--- src/rtl/uart_echo_responder.sv ---
// Far-end UART echo responder: buffers each received byte in a FIFO and re-transmits it in order,
// keeping byte counters and a sticky overflow flag for link self-test.
module uart_echo_responder #(
  parameter int unsigned DEPTH        = 8,
  parameter int unsigned BUSY_TIMEOUT = 4
) (
  input  logic                   clk,
  input  logic                   rst_n,
  input  logic [7:0]             rx_data,
  input  logic                   rx_rdy,
  output logic                   rx_rdy_clr,
  output logic [7:0]             tx_data,
  output logic                   tx_wr_en,
  input  logic                   tx_busy,
  input  logic                   echo_en,
  input  logic                   ovf_clr,
  output logic [$clog2(DEPTH):0] fifo_level,
  output logic                   overflow,
  output logic [15:0]            rx_count,
  output logic [15:0]            tx_count,
  output logic [7:0]             drop_count
);

  localparam int unsigned AW = $clog2(DEPTH);
  localparam int unsigned LW = AW + 1;
  localparam int unsigned TW = (BUSY_TIMEOUT > 1) ? $clog2(BUSY_TIMEOUT) : 1;

  typedef enum logic {RxIdle, RxAckWait} rx_state_e;
  typedef enum logic [1:0] {TxIdle, TxBusyWait, TxDoneWait} tx_state_e;

  rx_state_e       rx_state_q;
  tx_state_e       tx_state_q;
  logic [7:0]      mem [DEPTH];
  logic [AW-1:0]   wr_ptr_q;
  logic [AW-1:0]   rd_ptr_q;
  logic [TW-1:0]   timer_q;

  logic fifo_full;
  logic fifo_empty;
  logic rx_take;
  logic pop;
  logic push;
  logic drop;

  // A capture into a full FIFO still fits when the head leaves on the same edge.
  always_comb begin
    fifo_full  = (fifo_level == LW'(DEPTH));
    fifo_empty = (fifo_level == '0);
    rx_take    = (rx_state_q == RxIdle) && rx_rdy;
    pop        = (tx_state_q == TxIdle) && echo_en && !fifo_empty && !tx_busy;
    push       = rx_take && (!fifo_full || pop);
    drop       = rx_take && fifo_full && !pop;
  end

  always_ff @(posedge clk) begin
    if (push) begin
      mem[wr_ptr_q] <= rx_data;
    end
  end

  always_ff @(posedge clk) begin
    if (!rst_n) begin
      rx_state_q <= RxIdle;
      tx_state_q <= TxIdle;
      wr_ptr_q   <= '0;
      rd_ptr_q   <= '0;
      timer_q    <= '0;
      rx_rdy_clr <= 1'b0;
      tx_data    <= 8'h00;
      tx_wr_en   <= 1'b0;
      fifo_level <= '0;
      overflow   <= 1'b0;
      rx_count   <= 16'h0000;
      tx_count   <= 16'h0000;
      drop_count <= 8'h00;
    end else begin
      rx_rdy_clr <= 1'b0;
      tx_wr_en   <= 1'b0;

      unique case (rx_state_q)
        RxIdle: begin
          if (rx_take) begin
            rx_rdy_clr <= 1'b1;
            rx_state_q <= RxAckWait;
          end
        end
        RxAckWait: begin
          if (!rx_rdy) begin
            rx_state_q <= RxIdle;
          end
        end
      endcase

      if (push) begin
        wr_ptr_q <= wr_ptr_q + AW'(1);
        rx_count <= rx_count + 16'd1;
      end

      // A drop in the same cycle as a clear wins and restarts the count at one.
      if (drop) begin
        overflow <= 1'b1;
        if (ovf_clr) begin
          drop_count <= 8'd1;
        end else if (drop_count != 8'hFF) begin
          drop_count <= drop_count + 8'd1;
        end
      end else if (ovf_clr) begin
        overflow   <= 1'b0;
        drop_count <= 8'h00;
      end

      case (tx_state_q)
        TxIdle: begin
          if (pop) begin
            tx_data    <= mem[rd_ptr_q];
            tx_wr_en   <= 1'b1;
            tx_count   <= tx_count + 16'd1;
            rd_ptr_q   <= rd_ptr_q + AW'(1);
            timer_q    <= '0;
            tx_state_q <= TxBusyWait;
          end
        end
        TxBusyWait: begin
          // No busy response within the window: treat the byte as sent, never retry.
          if (tx_busy) begin
            tx_state_q <= TxDoneWait;
          end else if (timer_q == TW'(BUSY_TIMEOUT - 1)) begin
            tx_state_q <= TxIdle;
          end else begin
            timer_q <= timer_q + TW'(1);
          end
        end
        TxDoneWait: begin
          if (!tx_busy) begin
            tx_state_q <= TxIdle;
          end
        end
        default: tx_state_q <= TxIdle;
      endcase

      if (push && !pop) begin
        fifo_level <= fifo_level + LW'(1);
      end else if (pop && !push) begin
        fifo_level <= fifo_level - LW'(1);
      end
    end
  end

endmodule

--- config.mk ---
export PLATFORM = asap7
export DESIGN_NAME = uart_echo_responder
export DESIGN_NICKNAME = d
export VERILOG_FILES = /design/src/rtl/uart_echo_responder.sv
export SDC_FILE = /design/constraint.sdc
export NUM_CORES = 1
export LEC_CHECK = 0
export ABC_AREA = 1
export BUFFER_PORTS_ARGS = -buffer_cell BUFx2_ASAP7_75t_R
export CAP_MARGIN = 15
export CORE_MARGIN = 1
export CORE_UTILIZATION = 53
export CORNER = WC
export CTS_BUF_LIST = BUFx16f_ASAP7_75t_R
export DETAILED_ROUTE_END_ITERATION = 7
export HOLD_SLACK_MARGIN = 3.0
export PLACE_DENSITY = 0.83
export SLEW_MARGIN = 20
export SYNTH_ARGS = -nofsm -noshare
export SYNTH_HDL_FRONTEND = slang
export SYNTH_SLANG_ARGS = --single-unit
export TNS_END_PERCENT = 100
--- constraint.sdc ---
# times in ps, capacitances in fF
create_clock -name clk -period 500 [get_ports clk]
set_clock_uncertainty 10 [all_clocks]
set_input_delay 25 -clock clk [delete_from_list [all_inputs] [get_ports clk]]
set_output_delay 25 -clock clk [all_outputs]
set_load 5 [all_outputs]
==> results of run 1 <==
[critical path: stages (launching register included)]
cell and delay, ps:
DFFHQNx1 88, AND2x4 44, NAND2x2 25, AND3x4 47
NOR2x2 29, BUFx2 43, AND2x2 41, NAND3x2 32
INVx1 26, NAND2x1 26, AND3x1 42
[Yosys cell counts, types with 8 or more instances]
library cell and n:
DFFHQNx1 130, OAI21x1 9, AND2x2 9, AND3x1 39
OA21x2 25, AOI21x1 23, AO21x1 162, INVx1 72
BUFx2 27, NAND2x1 44, NOR2x1 94, AO21x2 8
BUFx6f 8
[power breakdown]
part	total (uW)	switching, uW	internal [uW]
combinational	111	53.2	57.3
sequential	313	19.2	294
clock	317	108	208
total	741	181	559
[sequential cells by signal, indices dropped and copies added (netlist names)]
name	flops
drop_count	8
overflow	1
timer_q	2
tx_data	8
mem	64
wr_ptr_q	3
rx_state_q	1
rx_rdy_clr	1
tx_wr_en	1
tx_state_q	2
tx_count	16
rx_count	16
rd_ptr_q	3
fifo_level	4
[through the flow]
step           setup WS, ps  cell area (um^2)
2_1_floorplan          22.8              89.7
3_3_place_gp           8.57              93.7
3_5_place_dp          -6.48              93.7
4_1_cts                7.33               101
5_1_grt              0.0840               102
6_report               20.7               102
[kinds of logic (layout without fill, tap and decap cells)]
kind of cell	after synthesis	in the layout	synth area share, %
AO/OA/AOI/OAI	237	237	25.1
XOR/XNOR	5	5	0.894
adder cells (fa/ha/maj)	1	1	0.228
buffers and inverters	121	210	9.54
flip-flops	130	130	42.3
AND/OR/NAND/NOR	209	209	22.0
[final timing paths]
kind,from,end
min reg2reg,rx_count[13],rx_count[13]
max,tx_state_q[0],rx_count[12]
max reg2reg,tx_state_q[0],rx_count[12]
min,rx_rdy,rx_state_q
[layer usage]
metal / vias to the layer above / track usage, % / part of all wire (%)
M7: - / 0 / 0
M6: 0 / 0 / 0
M5: 0 / 2.50 / 2.7
M4: 48 / 2.94 / 10
M3: 348 / 18.0 / 49
M2: 3299 / 20.1 / 38
M1: 2453 / - / -
[final cells by class]
cell class / count / area, um^2
inverters: 78 / 3.53
clock inverters: 12 / 0.773
fillers: 775 / 62.6
flip-flops and latches: 130 / 37.9
multi-input cells: 452 / 43.3
clock buffers: 19 / 6.09
repair buffers: 101 / 7.49
well taps: 94 / 2.74
[repair_timing]
action	in CTS	in global routing
pin swaps	0	2
cloned	0	0
setup buffers	1	4
gates resized for setup	0	3
hold buffers	11	0
endpoints found under the setup margin	1	1
hold endpoints to repair	68	0
==> impl_metrics.py, run 1 <==
metrics = {
    "status": {
        "outcome": "complete, no violations",
    },
    "drt": {
        "num_vias": 6148,
        "drtIter0Drc": 124,
        "vias_per_cell": 6.94,
        "wl_m4_um": 162,
        "route.m3.wl_um": 779,
        "ant_nets": 0,
        "remaining_drc_errors": 0,
        "drt-pass1-iter-count": 4,
        "drt_wl_total_um": 1590,
        "wl_m2_um": 602,
        "wl_per_cell_um": 1.79,
    },
    "logic_synthesis": {
        "synthCells": 703,
        "synth_cell_types": 32,
        "synth_top_cell_by_area": "DFFHQNx1",
        "ys_seq_elements": 130,
        "synth.yosys.seq_area_share_pct": 42.3,
        "synthArstFlopShare_pct": 0,
        "yosysWarnings": 1,
        "synth_area_leaders": "DFFHQNx1 42%, AO21x1 16%, NOR2x1 9.2%",
        "synthFlopType": "DFFHQNx1",
        "avgSynthCellArea_um2": 0.128,
        "netlist_area_um2": 89.7,
        "synth_fp_nets": 718,
        "synth_top_area_share_pct": 42.3,
    },
    "timing": {
        "rsz0062_at_grt": "false",
        "hold_violations": 0,
        "post-route-period-util_pct": 95.9,
        "fmax_mhz": 2090,
        "setup_tns_ps": 0,
        "whs_ps": 8.14,
        "post-route-min-period_ps": 479,
        "setup_viol": 0,
        "worst_slew_pin_slew_ps": 220,
        "relSlewSlack_pct": 31.3,
        "slew_violations": 0,
    },
    "floorplan": {
        "die_x_um": 15.0,
        "num_rows": 47,
        "io_pins": 69,
        "die_area_um2": 225,
        "core-area_um2": 164,
        "dieHeight_um": 15.0,
        "start_util_pct": 54.5,
    },
    "run": {
        "maxCapViolCount": 0,
    },
    "global_routing": {
        "grt_pass1_wl_um": 2660,
        "grt.total_usage_pct": 8.93,
        "grt_pass1_vias": 5767,
        "grt_max_degree": 35,
        "gr-total-overflow": 0,
    },
    "worst_setup_path": {
        "reg2reg_depth": 10,
        "end_kind": "register",
        "critical_path.startpoint_type": "register",
        "setup.worst_path.class": "reg -> reg",
        "arrival_ps": 525,
        "rrSetupSlack_ps": 21,
        "path_max_fanout": 6,
        "required_ps": 546,
    },
    "cells_and_area": {
        "layout.cells.non_filler": 886,
        "final_cell_mix": "162 x AO21x1, 130 x DFFHQNx1, 93 x NOR2x1",
        "postLayoutCoreUtil_pct": 61.9,
        "drive_above_1_share_pct": 26.0,
        "antenna_cells": 0,
        "final_net_count": 795,
        "layout_commonest_cell": "AO21x1",
        "syn_to_final_growth_pct": 13.6,
    },
    "power": {
        "pwr_density_cell_mw_per_mm2": 7280,
        "total_power_uw": 741,
        "p_leak_uw": 1.33,
        "ir_worst_vdd_v": 0.00327,
    },
    "clock_network": {
        "clockBufferDepth": 2,
        "root_buffer": "BUFx16f",
        "htree_levels": 4,
        "tritoncts": "built",
        "numCtsBuffers": 17,
        "cts_num_sinks": 130,
        "clk_pin_slew_ps": 16,
        "clk_latency_ps": 81,
    },
    "placed_design": {
        "routabilityCongestion": 0.551,
        "hpwl_um": 1100,
        "port_buffers": 68,
        "placedCellCount": 839,
    },
    "hold_path": {
        "hold_path.class": "in -> reg",
        "hold_depth": 3,
    },
}
No activity file was read; power rests on OpenSTA's default activity.
==> run 2, diff against run 1 <==
--- a/config.mk
+++ b/config.mk
@@ -8,3 +8,2 @@
 export ABC_AREA = 1
-export BUFFER_PORTS_ARGS = -buffer_cell BUFx2_ASAP7_75t_R
 export CAP_MARGIN = 15
@@ -15,4 +14,5 @@
 export DETAILED_ROUTE_END_ITERATION = 7
+export DONT_BUFFER_PORTS = 1
 export HOLD_SLACK_MARGIN = 3.0
-export PLACE_DENSITY = 0.83
+export PLACE_DENSITY = 0.8
 export SLEW_MARGIN = 20
--- a/constraint.sdc
+++ b/constraint.sdc
@@ -5,2 +5,2 @@
 set_output_delay 25 -clock clk [all_outputs]
-set_load 5 [all_outputs]
+set_load 10 [all_outputs]
==> impl_metrics.py, run 2 (synthesis results as in run 1) <==
metrics = {
    "status": {
        "outcome": "complete, no violations",
    },
    "cells_and_area": {
        "final_net_count": 782,
        "final_cell_mix": "162 x AO21x1, 130 x DFFHQNx1, 94 x NOR2x1",
        "syn_to_final_growth_pct": 12.9,
        "antenna_cells": 0,
        "layout.cells.non_filler": 874,
        "largestRegisters": "mem: 64 flops, rx_count: 16 flops, tx_count: 16 flops",
        "layout_commonest_cell": "AO21x1",
        "drive_above_1_share_pct": 24.9,
        "largest_reg_flops": 64,
        "regMostFlops": "mem",
    },
    "clock_network": {
        "root_buffer": "BUFx16f",
        "cts_num_sinks": 130,
        "clk_latency_ps": 84,
        "htree_levels": 4,
        "clk_pin_slew_ps": 16,
        "tritoncts": "built",
        "numCtsBuffers": 17,
        "clockBufferDepth": 2,
    },
    "global_routing": {
        "gr-total-overflow": 0,
        "grt_pass1_wl_um": 2630,
        "grt_pass1_vias": 5665,
        "grt.total_usage_pct": 8.82,
        "grt_max_degree": 48,
    },
    "worst_setup_path": {
        "reg2reg_depth": 8,
        "worstReg2RegStart": "tx_state_q[1]",
        "path_max_fanout": 10,
        "crit_start": "tx_state_q[1]",
        "critical_path.startpoint_type": "register",
        "end_kind": "register",
        "r2r-end": "rx_count[8]",
        "rrSetupSlack_ps": 17,
        "endpoint": "rx_count[8]",
        "arrival_ps": 530,
        "required_ps": 547,
        "setup.worst_path.class": "reg -> reg",
    },
    "floorplan": {
        "core-area_um2": 164,
        "num_rows": 47,
        "die_x_um": 15.0,
        "start_util_pct": 54.5,
        "io_pins": 69,
        "die_area_um2": 225,
        "dieHeight_um": 15.0,
    },
    "power": {
        "total_power_uw": 758,
        "p_leak_uw": 1.30,
        "ir_worst_vdd_v": 0.00347,
        "pwr_density_cell_mw_per_mm2": 7490,
    },
    "run": {
        "maxCapViolCount": 0,
    },
    "timing": {
        "rsz0062_at_grt": "false",
        "slew_violations": 0,
        "relSlewSlack_pct": 31.9,
        "post-route-period-util_pct": 96.7,
        "fmax_mhz": 2070,
        "setup_viol": 0,
        "setup_tns_ps": 0,
        "post-route-min-period_ps": 483,
        "worst_slew_pin_slew_ps": 218,
        "hold_violations": 0,
    },
    "drt": {
        "drt-pass1-iter-count": 4,
        "remaining_drc_errors": 0,
        "vias_per_cell": 6.84,
        "wl_per_cell_um": 1.81,
        "num_vias": 5980,
        "ant_nets": 0,
        "drtIter0Drc": 152,
        "drt_wl_total_um": 1580,
    },
    "placed_design": {
        "routabilityCongestion": 0.572,
        "port_buffers": 0,
        "hpwl_um": 1120,
        "placedCellCount": 805,
    },
    "hold_path": {
        "hold_path.class": "in -> reg",
    },
}
-- run 2: cell count changes in the layout (fill, tap and decap cells not counted), sizes merged --
cell | previous run | this run
BUF | 120 | 107
INV | 90 | 91
-- run 2: metal layers --
| layer | wire (um) | track usage [%] | vias to the layer above |
|---|---|---|---|
| M1 | - | - | 2428 |
| M2 | 615 | 20.0 | 3162 |
| M3 | 772 | 17.6 | 341 |
| M4 | 152 | 2.82 | 49 |
| M5 | 43 | 2.53 | 0 |
| M6 | 0 | 0 | 0 |
| M7 | 0 | 0 | - |
-- run 2: repair_timing --
item | 4_1_cts | 5_1_grt
hold buffers | 34 | 0
endpoints found under the hold margin | 114 | 0
setup buffers | 0 | 3
endpoints found under the setup margin | 0 | 1
-- run 2: worst max-delay path: stages, from the launching register on --
cell and delay, ps:
DFFHQNx1 91, AND2x4 41, NAND2x2 16, AND3x4 40, NOR2x2 33, BUFx2 68
AND3x1 79, AND3x1 49, OA21x2 32
-- run 2: per-stage QoR --
step                      hold WS [ps]  setup slack [ps]  area, um^2  util [%]
after global placement            21.6              31.2        91.0      55.4
after CTS                         4.84              12.0         101      61.4
after global routing              6.84             0.483         101      61.5
after detailed placement          22.8              23.0        91.3      55.5
final                             8.66              16.7         101      61.5
after floorplan                   20.8              20.9        89.7         -
-- run 2: layout make-up --
class | instances | area [um^2]
fill | 822 | 63.3
clock buffer | 19 | 6.09
multi-input combinational | 452 | 43.3
sequential | 130 | 37.9
tap | 94 | 2.74
inverter | 78 | 3.50
clock inverter | 13 | 0.977
timing repair buffer | 88 | 6.72
-- run 2: worst min path at each step --
stage | depth (start not counted) | startpoint | endpoint | slack, ps
CTS | 4 | tx_busy | overflow | 5
global placement | 2 | rst_n | tx_count[14] | 22
global route | 4 | tx_busy | overflow | 7
finish | 4 | tx_busy | overflow | 9
detailed placement | 2 | rst_n | tx_count[14] | 23
floorplan | 1 | rx_rdy | rx_rdy_clr | 21
-- run 2: report_power, final --
part | switching [uW] | internal [uW] | total (uW)
logic | 60.2 | 59.4 | 120
clock network | 113 | 211 | 324
registers | 19.4 | 294 | 314
total | 193 | 564 | 758
==> run 3, diff against run 2 <==
- SETUP_SLACK_MARGIN: unset -> 50.0
==> impl_metrics.py, run 3 (synthesis results as in run 1) <==
metrics = {
    "placed_design": {
        "port_buffers": 0,
        "hpwl_um": 1110,
        "routabilityCongestion": 0.569,
        "placed_area_um2": 91.1,
    },
    "floorplan": {
        "dieHeight_um": 15.0,
        "die_x_um": 15.0,
        "num_rows": 47,
        "core-area_um2": 164,
        "die_area_um2": 225,
        "io_pins": 69,
        "start_util_pct": 54.5,
    },
    "timing": {
        "post-route-period-util_pct": 89.5,
        "rsz0062_at_grt": "true",
        "post-route-min-period_ps": 447,
        "worst_slew_pin_slew_ps": 233,
        "setup_viol": 0,
        "slew_violations": 0,
        "relSlewSlack_pct": 27.1,
        "setup_tns_ps": 0,
        "hold_violations": 0,
        "fmax_mhz": 2240,
    },
    "cells_and_area": {
        "seq_area_um2": 37.9,
        "syn_to_final_growth_pct": 16.7,
        "regMostFlops": "mem",
        "layout_commonest_cell": "AO21x1",
        "fillers": 732,
        "postLayoutCoreUtil_pct": 63.6,
        "final_net_count": 793,
        "final_cell_mix": "162 x AO21x1, 130 x DFFHQNx1, 78 x BUFx2",
        "multi_input_area_um2": 45.1,
        "largest_reg_flops": 64,
        "antenna_cells": 0,
        "final_area_um2": 105,
        "largestRegisters": "mem: 64 flops, rx_count: 16 flops, tx_count: 16 flops",
        "drive_above_1_share_pct": 29.4,
    },
    "clock_network": {
        "clk_latency_ps": 82,
        "tritoncts": "built",
        "clk_pin_slew_ps": 15,
        "clockBufferDepth": 2,
        "htree_levels": 4,
        "cts_num_sinks": 130,
        "numCtsBuffers": 17,
        "root_buffer": "BUFx16f",
    },
    "status": {
        "outcome": "complete, no violations",
    },
    "worst_setup_path": {
        "cp_cell_sequence": "AND2x4, NAND2x2, AND3x4, NOR2x2, BUFx3, AND2x4, AND3x4, BUFx12f, NOR2x2, AO21x1",
        "end_kind": "register",
        "arrival_ps": 496,
        "path_max_fanout": 8,
        "crit_slowest_cell": "DFFHQNx1",
        "cpPeakStageDelay_ps": 82,
        "required_ps": 548,
        "setup.worst_path.class": "reg -> reg",
        "critical_path.startpoint_type": "register",
        "cpLargestDelayFamily": "simple AND/OR/NAND/NOR gates",
        "cp_num_buf_inv": 2,
    },
    "global_routing": {
        "grt_pass1_vias": 5818,
        "grt_max_degree": 47,
        "grt.total_usage_pct": 9.24,
        "gr-total-overflow": 0,
        "grt_pass1_wl_um": 2730,
    },
    "drt": {
        "wl_per_cell_um": 2.03,
        "num_vias": 6193,
        "remaining_drc_errors": 0,
        "drtIter0Drc": 131,
        "drt_wl_total_um": 1790,
        "ant_nets": 0,
        "drt-pass1-iter-count": 4,
        "vias_per_cell": 7.01,
    },
    "power": {
        "ir_worst_vdd_v": 0.00299,
        "p_leak_uw": 1.40,
        "pwr_density_cell_mw_per_mm2": 7250,
    },
    "hold_path": {
        "hold_path.class": "in -> reg",
    },
    "run": {
        "maxCapViolCount": 0,
    },
}
==> run 3: cell types whose count changed in the layout (fill, tap and decap cells not counted), sizes merged <==
cell | before | now
BUF | 107 | 117
INV | 91 | 90
NOR2 | 97 | 98
==> run 3: tightest hold or removal path: cells and delay by family <==
family	cells	cell delay, ps
buf+inv	2	59
compound gates	1	35
==> run 3: power breakdown <==
group          internal, uW  switching (uW)
Combinational          62.5            62.0
Clock                   208             110
Sequential              294            21.3
==> run 3: final cells by class <==
type	instances	share of cell area, %
Multi-Input combinational cell	453	43.1
Timing Repair Buffer	98	8.06
Sequential cell	130	36.2
Inverter	78	3.41
Clock buffer	19	5.83
Clock inverter	12	0.739
Tap cell	94	2.62
==> run 3: per-stage QoR <==
stage | cells | setup WS [ps] | hold slack, ps | power, uW
global placement | 802 | 23.5 | 21.3 | 425
detailed placement | 802 | 17.0 | 22.6 | 427
finish | 884 | 52.7 | 9.54 | 759
floorplan | 703 | 41.2 | 20.8 | 420
CTS | 872 | 44.0 | 4.83 | 751
global route | 884 | 41.9 | 8.03 | 777
==> run 3: path summary, 6_finish.rpt <==
| kind | endpoint | slack [ps] | cells past startpoint | from |
|---|---|---|---|---|
| worst max-delay path | mem[0][2] | 53 | 10 | tx_state_q[1] |
| worst min-delay path | mem[3][4] | 10 | 3 | rx_data[4] |
| worst max register to register | mem[0][2] | 53 | 10 | tx_state_q[1] |
| worst min register to register | rx_count[13] | 69 | 1 | rx_count[13] |
==> run 3: layer usage <==
metal  global-route usage (%)  wire length (um)
M7                          0                 0
M4                       2.92               214
M5                       2.04                41
M2                       20.7               628
M3                       19.1               909
M6                          0                 0
==> run 3: repair_timing <==
action / in CTS / in global routing
pin swaps: 5 / 8
setup buffers: 13 / 6
setup endpoints to repair: 30 / 77
cloned: 0 / 5
endpoints found under the hold margin: 111 / 1
hold buffers: 26 / 1
